File: src/rtl/alu_pkg.sv
// Shared types and defaults for the serial simple-ALU operand driver.
package alu_pkg;

  localparam int unsigned DEFAULT_DATA_WIDTH = 8;
  localparam int unsigned DEFAULT_TIMEOUT    = 64;

  // ALU operation encoding; bit 0 is serialised first.
  typedef enum logic [1:0] {
    OP_ADD  = 2'b00,
    OP_SUB  = 2'b01,
    OP_PAR  = 2'b10,
    OP_COMP = 2'b11
  } alu_op_e;

  // Driver FSM states.
  typedef enum logic [2:0] {
    ST_IDLE  = 3'd0,
    ST_BEAT0 = 3'd1,
    ST_BEAT1 = 3'd2,
    ST_BEAT2 = 3'd3,
    ST_WAIT  = 3'd4,
    ST_RESP  = 3'd5
  } drv_state_e;

  // Serial opcode bit carried during a given beat state (0 outside the beats).
  function automatic logic beat_opcode_bit(input drv_state_e st, input alu_op_e op);
    logic [1:0] op_bits;
    logic       bit_out;
    op_bits = 2'(op);
    bit_out = 1'b0;
    case (st)
      ST_BEAT0, ST_BEAT1: bit_out = op_bits[0];
      ST_BEAT2:           bit_out = op_bits[1];
      default:            bit_out = 1'b0;
    endcase
    return bit_out;
  endfunction

endpackage

File: src/rtl/alu_timeout_counter.sv
// Saturating WAIT-cycle counter; flags the cycle in which the count reaches TIMEOUT.
module alu_timeout_counter
  import alu_pkg::*;
#(
  parameter int unsigned TIMEOUT = DEFAULT_TIMEOUT
) (
  input  logic i_clk,
  input  logic i_reset,
  input  logic i_clear,
  input  logic i_enable,
  output logic o_expired_c
);

  localparam int unsigned CW = $clog2(TIMEOUT + 1);
  localparam logic [CW-1:0] CNT_LAST = CW'(TIMEOUT - 1);
  localparam logic [CW-1:0] CNT_MAX  = CW'(TIMEOUT);

  logic [CW-1:0] r_count;

  // Count enabled cycles since the last clear, holding at TIMEOUT.
  always_ff @(posedge i_clk or posedge i_reset) begin
    if (i_reset) begin
      r_count <= '0;
    end else if (i_clear) begin
      r_count <= '0;
    end else if (i_enable && (r_count != CNT_MAX)) begin
      r_count <= r_count + CW'(1);
    end
  end

  // The increment taken this cycle brings the count to TIMEOUT.
  assign o_expired_c = i_enable && (r_count >= CNT_LAST);

endmodule

File: src/rtl/alu_driver.sv
// Initiator-side master: serialises one request onto the ALU beat lines and returns its response.
module alu_driver
  import alu_pkg::*;
#(
  parameter int unsigned DATA_WIDTH = DEFAULT_DATA_WIDTH,
  parameter int unsigned TIMEOUT    = DEFAULT_TIMEOUT
) (
  input  logic                  clk,
  input  logic                  reset,
  // request port
  input  logic                  req_valid,
  output logic                  req_ready,
  input  logic [1:0]            req_opcode,
  input  logic [DATA_WIDTH-1:0] req_a,
  input  logic [DATA_WIDTH-1:0] req_b,
  // ALU beat lines
  output logic                  opcode_valid,
  output logic                  opcode,
  output logic [DATA_WIDTH-1:0] data,
  input  logic                  done,
  input  logic [DATA_WIDTH-1:0] result,
  input  logic                  overflow,
  // response port
  output logic                  rsp_valid,
  input  logic                  rsp_ready,
  output logic [DATA_WIDTH-1:0] rsp_result,
  output logic                  rsp_overflow,
  output logic                  rsp_timeout
);

  drv_state_e            r_state;
  drv_state_e            w_state_nxt;
  alu_op_e               r_op;
  alu_op_e               w_op_nxt;
  logic [DATA_WIDTH-1:0] r_a;
  logic [DATA_WIDTH-1:0] w_a_nxt;
  logic [DATA_WIDTH-1:0] r_b;
  logic [DATA_WIDTH-1:0] w_b_nxt;

  logic                  r_req_ready;
  logic                  w_req_ready_nxt;
  logic                  r_opcode_valid;
  logic                  w_opcode_valid_nxt;
  logic                  r_opcode;
  logic                  w_opcode_nxt;
  logic [DATA_WIDTH-1:0] r_data;
  logic [DATA_WIDTH-1:0] w_data_nxt;

  logic                  r_rsp_valid;
  logic                  w_rsp_valid_nxt;
  logic [DATA_WIDTH-1:0] r_rsp_result;
  logic [DATA_WIDTH-1:0] w_rsp_result_nxt;
  logic                  r_rsp_overflow;
  logic                  w_rsp_overflow_nxt;
  logic                  r_rsp_timeout;
  logic                  w_rsp_timeout_nxt;

  logic                  w_cnt_clear;
  logic                  w_cnt_enable;
  logic                  w_expired;

  alu_timeout_counter #(
    .TIMEOUT (TIMEOUT)
  ) u_timeout (
    .i_clk       (clk),
    .i_reset     (reset),
    .i_clear     (w_cnt_clear),
    .i_enable    (w_cnt_enable),
    .o_expired_c (w_expired)
  );

  // Next state, captured request/response fields, and outputs decoded from the next state.
  always_comb begin
    w_state_nxt        = r_state;
    w_op_nxt           = r_op;
    w_a_nxt            = r_a;
    w_b_nxt            = r_b;
    w_rsp_result_nxt   = r_rsp_result;
    w_rsp_overflow_nxt = r_rsp_overflow;
    w_rsp_timeout_nxt  = r_rsp_timeout;
    w_cnt_clear        = 1'b0;
    w_cnt_enable       = 1'b0;

    case (r_state)
      ST_IDLE: begin
        // r_req_ready gates acceptance so nothing is taken in the cycle leaving reset.
        if (r_req_ready && req_valid) begin
          w_op_nxt    = alu_op_e'(req_opcode);
          w_a_nxt     = req_a;
          w_b_nxt     = req_b;
          w_state_nxt = ST_BEAT0;
        end
      end
      ST_BEAT0: w_state_nxt = ST_BEAT1;
      ST_BEAT1: w_state_nxt = ST_BEAT2;
      ST_BEAT2: begin
        w_cnt_clear = 1'b1;
        w_state_nxt = ST_WAIT;
      end
      ST_WAIT: begin
        w_cnt_enable = 1'b1;
        // A done arriving in the timeout cycle still wins.
        if (done) begin
          w_rsp_result_nxt   = result;
          w_rsp_overflow_nxt = overflow;
          w_rsp_timeout_nxt  = 1'b0;
          w_state_nxt        = ST_RESP;
        end else if (w_expired) begin
          w_rsp_result_nxt   = '0;
          w_rsp_overflow_nxt = 1'b0;
          w_rsp_timeout_nxt  = 1'b1;
          w_state_nxt        = ST_RESP;
        end
      end
      ST_RESP: begin
        if (rsp_ready) begin
          w_state_nxt = ST_IDLE;
        end
      end
      default: w_state_nxt = ST_IDLE;
    endcase

    // Outputs are registered, so they follow the state being entered.
    w_req_ready_nxt    = (w_state_nxt == ST_IDLE);
    w_rsp_valid_nxt    = (w_state_nxt == ST_RESP);
    w_opcode_valid_nxt = (w_state_nxt == ST_BEAT0) || (w_state_nxt == ST_BEAT1) ||
                         (w_state_nxt == ST_BEAT2);
    w_opcode_nxt       = beat_opcode_bit(w_state_nxt, w_op_nxt);
    case (w_state_nxt)
      ST_BEAT0, ST_BEAT1: w_data_nxt = w_a_nxt;
      ST_BEAT2:           w_data_nxt = w_b_nxt;
      default:            w_data_nxt = '0;
    endcase
  end

  // State, captured request and registered outputs; reset aborts any operation in flight.
  always_ff @(posedge clk or posedge reset) begin
    if (reset) begin
      r_state        <= ST_IDLE;
      r_op           <= OP_ADD;
      r_a            <= '0;
      r_b            <= '0;
      r_req_ready    <= 1'b0;
      r_opcode_valid <= 1'b0;
      r_opcode       <= 1'b0;
      r_data         <= '0;
      r_rsp_valid    <= 1'b0;
      r_rsp_result   <= '0;
      r_rsp_overflow <= 1'b0;
      r_rsp_timeout  <= 1'b0;
    end else begin
      r_state        <= w_state_nxt;
      r_op           <= w_op_nxt;
      r_a            <= w_a_nxt;
      r_b            <= w_b_nxt;
      r_req_ready    <= w_req_ready_nxt;
      r_opcode_valid <= w_opcode_valid_nxt;
      r_opcode       <= w_opcode_nxt;
      r_data         <= w_data_nxt;
      r_rsp_valid    <= w_rsp_valid_nxt;
      r_rsp_result   <= w_rsp_result_nxt;
      r_rsp_overflow <= w_rsp_overflow_nxt;
      r_rsp_timeout  <= w_rsp_timeout_nxt;
    end
  end

  assign req_ready    = r_req_ready;
  assign opcode_valid = r_opcode_valid;
  assign opcode       = r_opcode;
  assign data         = r_data;
  assign rsp_valid    = r_rsp_valid;
  assign rsp_result   = r_rsp_result;
  assign rsp_overflow = r_rsp_overflow;
  assign rsp_timeout  = r_rsp_timeout;

endmodule

File: config.mk
export PLATFORM = asap7
export DESIGN_NAME = alu_driver
export DESIGN_NICKNAME = d
export VERILOG_FILES = /design/src/rtl/alu_pkg.sv /design/src/rtl/alu_timeout_counter.sv /design/src/rtl/alu_driver.sv
export SDC_FILE = /design/constraint.sdc
export NUM_CORES = 1
export LEC_CHECK = 0
export BUFFER_PORTS_ARGS = -buffer_cell BUFx2_ASAP7_75t_R
export CORE_MARGIN = 1
export CORE_UTILIZATION = 50
export CORNER = TC
export CTS_CLUSTER_DIAMETER = 15
export DETAILED_ROUTE_END_ITERATION = 10
export PLACE_DENSITY_LB_ADDON = 0.2
export SYNTH_ARGS = -nofsm -noshare
export SYNTH_HDL_FRONTEND = slang
export SYNTH_HIERARCHICAL = 1
export SYNTH_MINIMUM_KEEP_SIZE = 0
export SYNTH_SLANG_ARGS = --single-unit
File: constraint.sdc
# times in ps, capacitances in fF
create_clock -name clk -period 290 [get_ports clk]
set_clock_uncertainty 5 [all_clocks]
set_input_delay 14.5 -clock clk [delete_from_list [all_inputs] [get_ports clk]]
set_output_delay 14.5 -clock clk [all_outputs]
set_load 2 [all_outputs]
==> results.tsv, run 1 <==
stage	metric	value	unit
floorplanning	die_w	10.3	um
layout	final_core_util	71.6	%
floorplanning	start_util	51.6	%
power_and_ir_drop	p_per_area	19100	nW/um2
timing	final-hold-violation-count	0	
timing	rsz0062_at_grt	no	
placed_design	gp_congestion	0.539	
floorplanning	die_y	10.3	um
worst_setup_path	arrival	338	ps
layout	drive_above_1_share	44.4	%
clock_network	cts_root_buffer	BUFx2	
worst_setup_path	crit_required	344	ps
run_status	outcome	completed	
detailed_routing	dr_wl_m4	70	um
hold_path	worstHoldPathType	in -> reg	
flow_run	drv_cap	0	
detailed_routing	wl_m3	369	um
global_routing	grtUsageTotal	8.32	%
timing	fmax	3520	MHz
floorplanning	row_count	30	
power_and_ir_drop	finalPower	0.000914	W
worst_setup_path	path_max_fanout	5	
worst_setup_path	cp-start-kind	flip-flop	
floorplanning	dieArea	106	um2
layout	antenna_cells	0	
global_routing	grt_pass1_vias	2669	
detailed_routing	initialDrtViolationCount	119	
timing	finalMaxSlewViolations	0	
worst_setup_path	critPathMaxStageDelay	69	ps
timing	tns	0	ps
clock_network	cts_buffers	5	
logic_synthesis	syn-instance-count	222	
placed_design	port_buffers	53	
worst_setup_path	end_kind	flip-flop	
floorplanning	core_area	66.9	um2
logic_synthesis	yosysSeqAreaShare	54.9	%
worst_setup_path	cp_common_cell	NOR2x1	
worst_setup_path	cpMaxStageDelayCell	DFFASRHQNx1	
placed_design	hpwl	460	um
layout	area_growth	38.7	%
logic_synthesis	ys_ff_latch	50	
timing	tightest_slew	151	ps
timing	whs	3.34	ps
worst_setup_path	worstPathCellList	OR5x1, OA21x2, NOR2x1, NOR2x1, OR3x1, AO32x1, BUFx2	
detailed_routing	wl_m2	233	um
logic_synthesis	synthDistinctLibCells	33	
detailed_routing	vias	2772	
power_and_ir_drop	p_leak	32.0	nW
logic_synthesis	synth_ff_type	DFFASRHQNx1	
clock_network	cts.path.max_buffers	2	
clock_network	cts_tree	done	
global_routing	grt.overflow.total	0	
timing	period_share	98.0	%
detailed_routing	viasPerCell	6.01	
detailed_routing	postRouteWirelength	716	um
clock_network	path_clk_slew	45	ps
detailed_routing	drc	0	
detailed_routing	drtAntennaViolNets	0	
layout	final_area	47.9	um2
layout	final_nets	432	
clock_network	clock_latency	57	ps
timing	setup_viol	0	
clock_network	cts_sinks	50	
placed_design	placed_area	42.0	um2
logic_synthesis	postSynthAreaPerCell	0.156	um2
worst_setup_path	worstSetupPathType	reg -> reg	
detailed_routing	routedWlPerCell	1.55	um
timing	relSlewSlack	52.7	%
detailed_routing	detail_route.first_pass.iterations	4	
power_and_ir_drop	ir_drop	4900	uV
global_routing	grt_max_degree	44	
clock_network	htreeDepth	2	
global_routing	grt_pass1_wl	1170	um
logic_synthesis	async_flop_share	100	%
logic_synthesis	yosysWarnings	33	
floorplanning	ios	54	
timing	period_minus_slack	284	ps
logic_synthesis	netlist_area	34.6	um2
## layout by cell type, fill, tap and decap left out, drive strengths merged, types with 5 or more instances in the layout
cell	count
AND2	5
AND3	7
BUF	143
INV	54
AO32	10
TIEHI	50
AO21	18
DFFASRHQN	50
AO221	9
AND4	19
## Yosys cell counts (3+ instances only)
cell / instances / area [um2]
AND2x2: 4 / 0.350
AND3x1: 7 / 0.612
AND4x1: 19 / 1.94
AO21x1: 8 / 0.700
AO21x2: 10 / 1.02
AO221x1: 9 / 1.31
AO32x1: 10 / 1.17
BUFx2: 7 / 0.510
BUFx3: 4 / 0.350
BUFx6f: 3 / 0.437
DFFASRHQNx1: 50 / 19.0
INVx1: 51 / 2.23
NOR2x1: 3 / 0.262
NOR3x1: 3 / 0.481
OA211x2: 4 / 0.467
OAI21x1: 3 / 0.350
OR2x2: 4 / 0.350
## area by class of cell
| cell class | count | area (um2) |
|---|---|---|
| Clock buffer | 6 | 0.569 |
| Fill cell | 362 | 19.0 |
| Sequential cell | 50 | 19.0 |
| Clock inverter | 2 | 0.190 |
| Tap cell | 60 | 1.75 |
| Tie cell | 50 | 2.19 |
| Inverter | 52 | 2.32 |
| Multi-Input combinational cell | 104 | 11.8 |
| Timing Repair Buffer | 137 | 10.2 |
## flip-flops by register name, summed over array words and instances, names as in the netlist
register	cells
r_a	8
r_op	2
u_timeout/r_count	7
r_b	8
rsp_result	8
rsp_valid	1
rsp_overflow	1
opcode	1
r_state	3
opcode_valid	1
rsp_timeout	1
req_ready	1
data	8
## power breakdown
group	total, W	switching [W]	internal (W)
clock network	0.000102	0.0000662	0.0000361
logic	0.000469	0.000246	0.000223
registers	0.000344	0.0000309	0.000313
## final timing paths
check	start	to	slack, ps	cells after the start
worst min-delay path	result[1]	rsp_result[1]	3	4
worst max register to register	u_timeout/r_count[1]	rsp_result[6]	6	7
worst max-delay path	u_timeout/r_count[1]	rsp_result[6]	6	7
min in group asynchronous	reset	rsp_result[6]	14	5
max in group asynchronous	reset	r_state[2]	216	5
worst min register to register	rsp_timeout	rsp_timeout	54	1
## stage by stage
step / setup WS (ps) / instances
2_1_floorplan: 0.763 / 270
3_3_place_gp: 28.7 / 382
3_5_place_dp: 28.2 / 382
4_1_cts: 5.57 / 459
5_1_grt: 1.61 / 461
6_report: 5.80 / 461
## cells by family after synthesis
group | share of synthesized area [%]
buf+inv | 11.1
compound gates | 17.8
simple gates | 15.4
flops | 54.9
other cells | 0.253
xor+xnor | 0.464
## metal layers
layer,share of wire [%],global-route usage (%),vias to the layer above
M7,0,0,-
M6,0,0,0
M5,5.9,3.50,0
M4,9.8,2.17,46
M3,52,17.9,199
M2,33,16.9,1464
M1,-,-,1063
## worst max-delay path, delay by kind of cell, from the launching register on
| kind | cells | cell delay, ps |
|---|---|---|
| AND/OR/NAND/NOR | 4 | 127 |
| AO/OA/AOI/OAI | 2 | 65 |
| flip-flops | 1 | 69 |
| buffers and inverters | 1 | 19 |
## timing repair
| item | 4_1_cts | 5_1_grt |
|---|---|---|
| gates resized for setup | 0 | 0 |
| hold endpoints to repair | 89 | 0 |
| endpoints found under the setup margin | 0 | 8 |
| hold buffers | 69 | 0 |
| setup buffers | 0 | 1 |
No activity file was read; power rests on OpenSTA's default activity.
==> run 2: changes to the inputs <==
HOLD_SLACK_MARGIN = 15.0   (was unset)
clock period = 250 ps   (was 290 ps; I/O delays follow)
==> run 2 against run 1 <==
The run now ends with setup timing unresolved; die area unchanged; first-iteration DRC count down 45%; design area grew 6.8%; hold slack improved by 18 ps; count of clock-buffer cells in the layout shrank 1; critical endpoint is now rsp_result[2]; largest cell class unchanged.
==> results.tsv, run 2 (same netlist as run 1, synthesis figures left out) <==
stage	metric	value	unit	change
global_routing	grtUsageTotal	9.44	%	+1.1 points
worst_setup_path	startpoint	u_timeout/r_count[0]		
clock_network	path_clk_slew	47	ps	+2 ps
timing	period_share	107	%	+8.6 points
floorplanning	core_area	66.9	um2	unchanged
global_routing	grt_pass1_vias	2936		+10%
hold_path	hp-start	rsp_ready		
worst_setup_path	crit_family	simple AND/OR/NAND/NOR gates		
floorplanning	row_count	30		unchanged
detailed_routing	drc	0		unchanged
timing	setup_viol	10		+10
floorplanning	ios	54		unchanged
detailed_routing	wl_m3	408	um	+11%
worst_setup_path	rrSetupSlack	-17	ps	-22 ps
clock_network	htreeDepth	2		unchanged
clock_network	clock_latency	60	ps	+3 ps
worst_setup_path	crit_required	300	ps	-44 ps
detailed_routing	dr_wl_m4	77	um	+10%
timing	period_minus_slack	267	ps	-17.6 ps
hold_path	worstHoldPathType	in -> reg		
detailed_routing	drtAntennaViolNets	0		unchanged
clock_network	cts_root_buffer	BUFx2		
layout	area_growth	48.2	%	
timing	finalMaxSlewViolations	0		unchanged
timing	fmax	3750	MHz	+6.6%
layout	final_common_cell	BUFx2		
global_routing	grt_pass1_wl	1320	um	+13%
layout	final_cell_mix	BUFx2 (160), INVx1 (51), DFFASRHQNx1 (50), TIEHIx1 (50), BUFx3 (22)		
detailed_routing	viasPerCell	5.91		-1.7%
floorplanning	dieArea	106	um2	unchanged
floorplanning	start_util	51.6	%	unchanged
power_and_ir_drop	p_per_area	21000	nW/um2	+9.9%
flow_run	drv_cap	0		unchanged
clock_network	cts.path.max_buffers	2		unchanged
placed_design	place_ws	-10.1	ps	-38.3 ps
timing	tightest_slew	134	ps	-17.1 ps
worst_setup_path	r2r-start	u_timeout/r_count[0]		
worst_setup_path	cp_num_buf_inv	0		-1
layout	final_area	51.2	um2	+6.8%
worst_setup_path	critPathMaxStageDelay	69	ps	about the same
floorplanning	die_y	10.3	um	unchanged
detailed_routing	routedWlPerCell	1.57	um	+1.0%
power_and_ir_drop	ir_drop	6560	uV	+34%
timing	rsz0062_at_grt	yes		
clock_network	cts_buffers	5		unchanged
worst_setup_path	path_max_fanout	5		unchanged
power_and_ir_drop	p_leak	36.1	nW	+13%
detailed_routing	vias	2961		+6.8%
detailed_routing	detail_route.first_pass.iterations	4		unchanged
worst_setup_path	worstPathCellList	OR5x1, OA21x2, NOR2x2, NOR2x1, OR3x2, AO32x1		
clock_network	cts_tree	done		
clock_network	cts_sinks	50		unchanged
worst_setup_path	end_kind	flip-flop		
layout	antenna_cells	0		unchanged
layout	drive_above_1_share	49.7	%	+5.3 points
floorplanning	die_w	10.3	um	unchanged
timing	whs	21.0	ps	+17.6 ps
worst_setup_path	worstSetupPathType	reg -> reg		
global_routing	grt_max_degree	44		unchanged
layout	final_nets	472		+9.3%
timing	final-hold-violation-count	0		unchanged
run_status	violations	setup timing		
timing	setup_ws	-16.6	ps	-22.4 ps
placed_design	port_buffers	53		unchanged
placed_design	gp_congestion	0.542		+0.69%
run_status	outcome	finished with violations		
global_routing	grt.overflow.total	0		unchanged
worst_setup_path	cp-start-kind	flip-flop		
timing	relSlewSlack	58.0	%	+5.3 points
worst_setup_path	arrival	317	ps	-22 ps
placed_design	placed_area	42.6	um2	+1.5%
detailed_routing	wl_m2	254	um	+9.0%
detailed_routing	initialDrtViolationCount	65		-45%
worst_setup_path	cpMaxStageDelayCell	DFFASRHQNx1		
detailed_routing	postRouteWirelength	786	um	+9.8%
placed_design	hpwl	470	um	+2.0%
run 2: cell types whose count changed in the layout (fill, tap and decap cells not counted), sizes merged:
cell	before	now
CKINVDC	0	1
BUF	143	182
run 2: final cells by class:
cell class                      instances  area (um2)
Fill cell                             344        15.7
Clock inverter                          3       0.496
Timing Repair Buffer                  177        13.2
Inverter                               52        2.35
Tap cell                               60        1.75
Tie cell                               50        2.19
Clock buffer                            5       0.365
Multi-Input combinational cell        104        11.9
Sequential cell                        50        19.0
run 2: tightest hold or removal path: stages:
cell and delay, ps:
BUFx2 13, BUFx2 15, BUFx2 15, INVx1 8
AND4x1 20, OR2x2 23
run 2: per-layer routing:
metal / vias to the layer above / track usage [%] / part of all wire [%]
M1: 1143 / - / -
M2: 1534 / 19.3 / 32
M3: 231 / 20.5 / 52
M4: 53 / 2.40 / 9.8
M5: 0 / 3.70 / 5.9
M6: 0 / 0 / 0
M7: - / 0 / 0
run 2: final timing paths:
path | to | depth (start not counted)
min | rsp_valid | 6
min reg2reg | rsp_timeout | 1
max | rsp_result[2] | 6
max reg2reg | rsp_result[2] | 6
max in group asynchronous | r_state[2] | 7
min in group asynchronous | u_timeout/r_count[2] | 7
run 2: what timing repair did:
| action | 4_1_cts | 5_1_grt |
|---|---|---|
| setup buffers | 1 | 1 |
| pin swaps | 7 | 3 |
| endpoints found under the hold margin | 91 | 2 |
| resized for setup | 0 | 1 |
| hold buffers | 101 | 1 |
| gates cloned | 1 | 0 |
| setup endpoints to repair | 10 | 20 |
run 2: stage by stage:
stage	TNS, ps	util, %	cells	total power [W]
floorplan	-352	-	270	0.000814
global placement	-66.4	63.6	388	0.000912
detailed placement	-96.4	63.6	388	0.000918
CTS	-82.0	76.2	499	0.00106
global route	-161	76.5	501	0.00111
finish	-134	76.5	501	0.00107
run 2: power breakdown:
group | internal (W) | switching (W) | total (W)
Sequential | 0.000362 | 0.0000369 | 0.000399
Combinational | 0.000270 | 0.000295 | 0.000565
Clock | 0.0000278 | 0.0000816 | 0.000109
Total | 0.000660 | 0.000414 | 0.00107
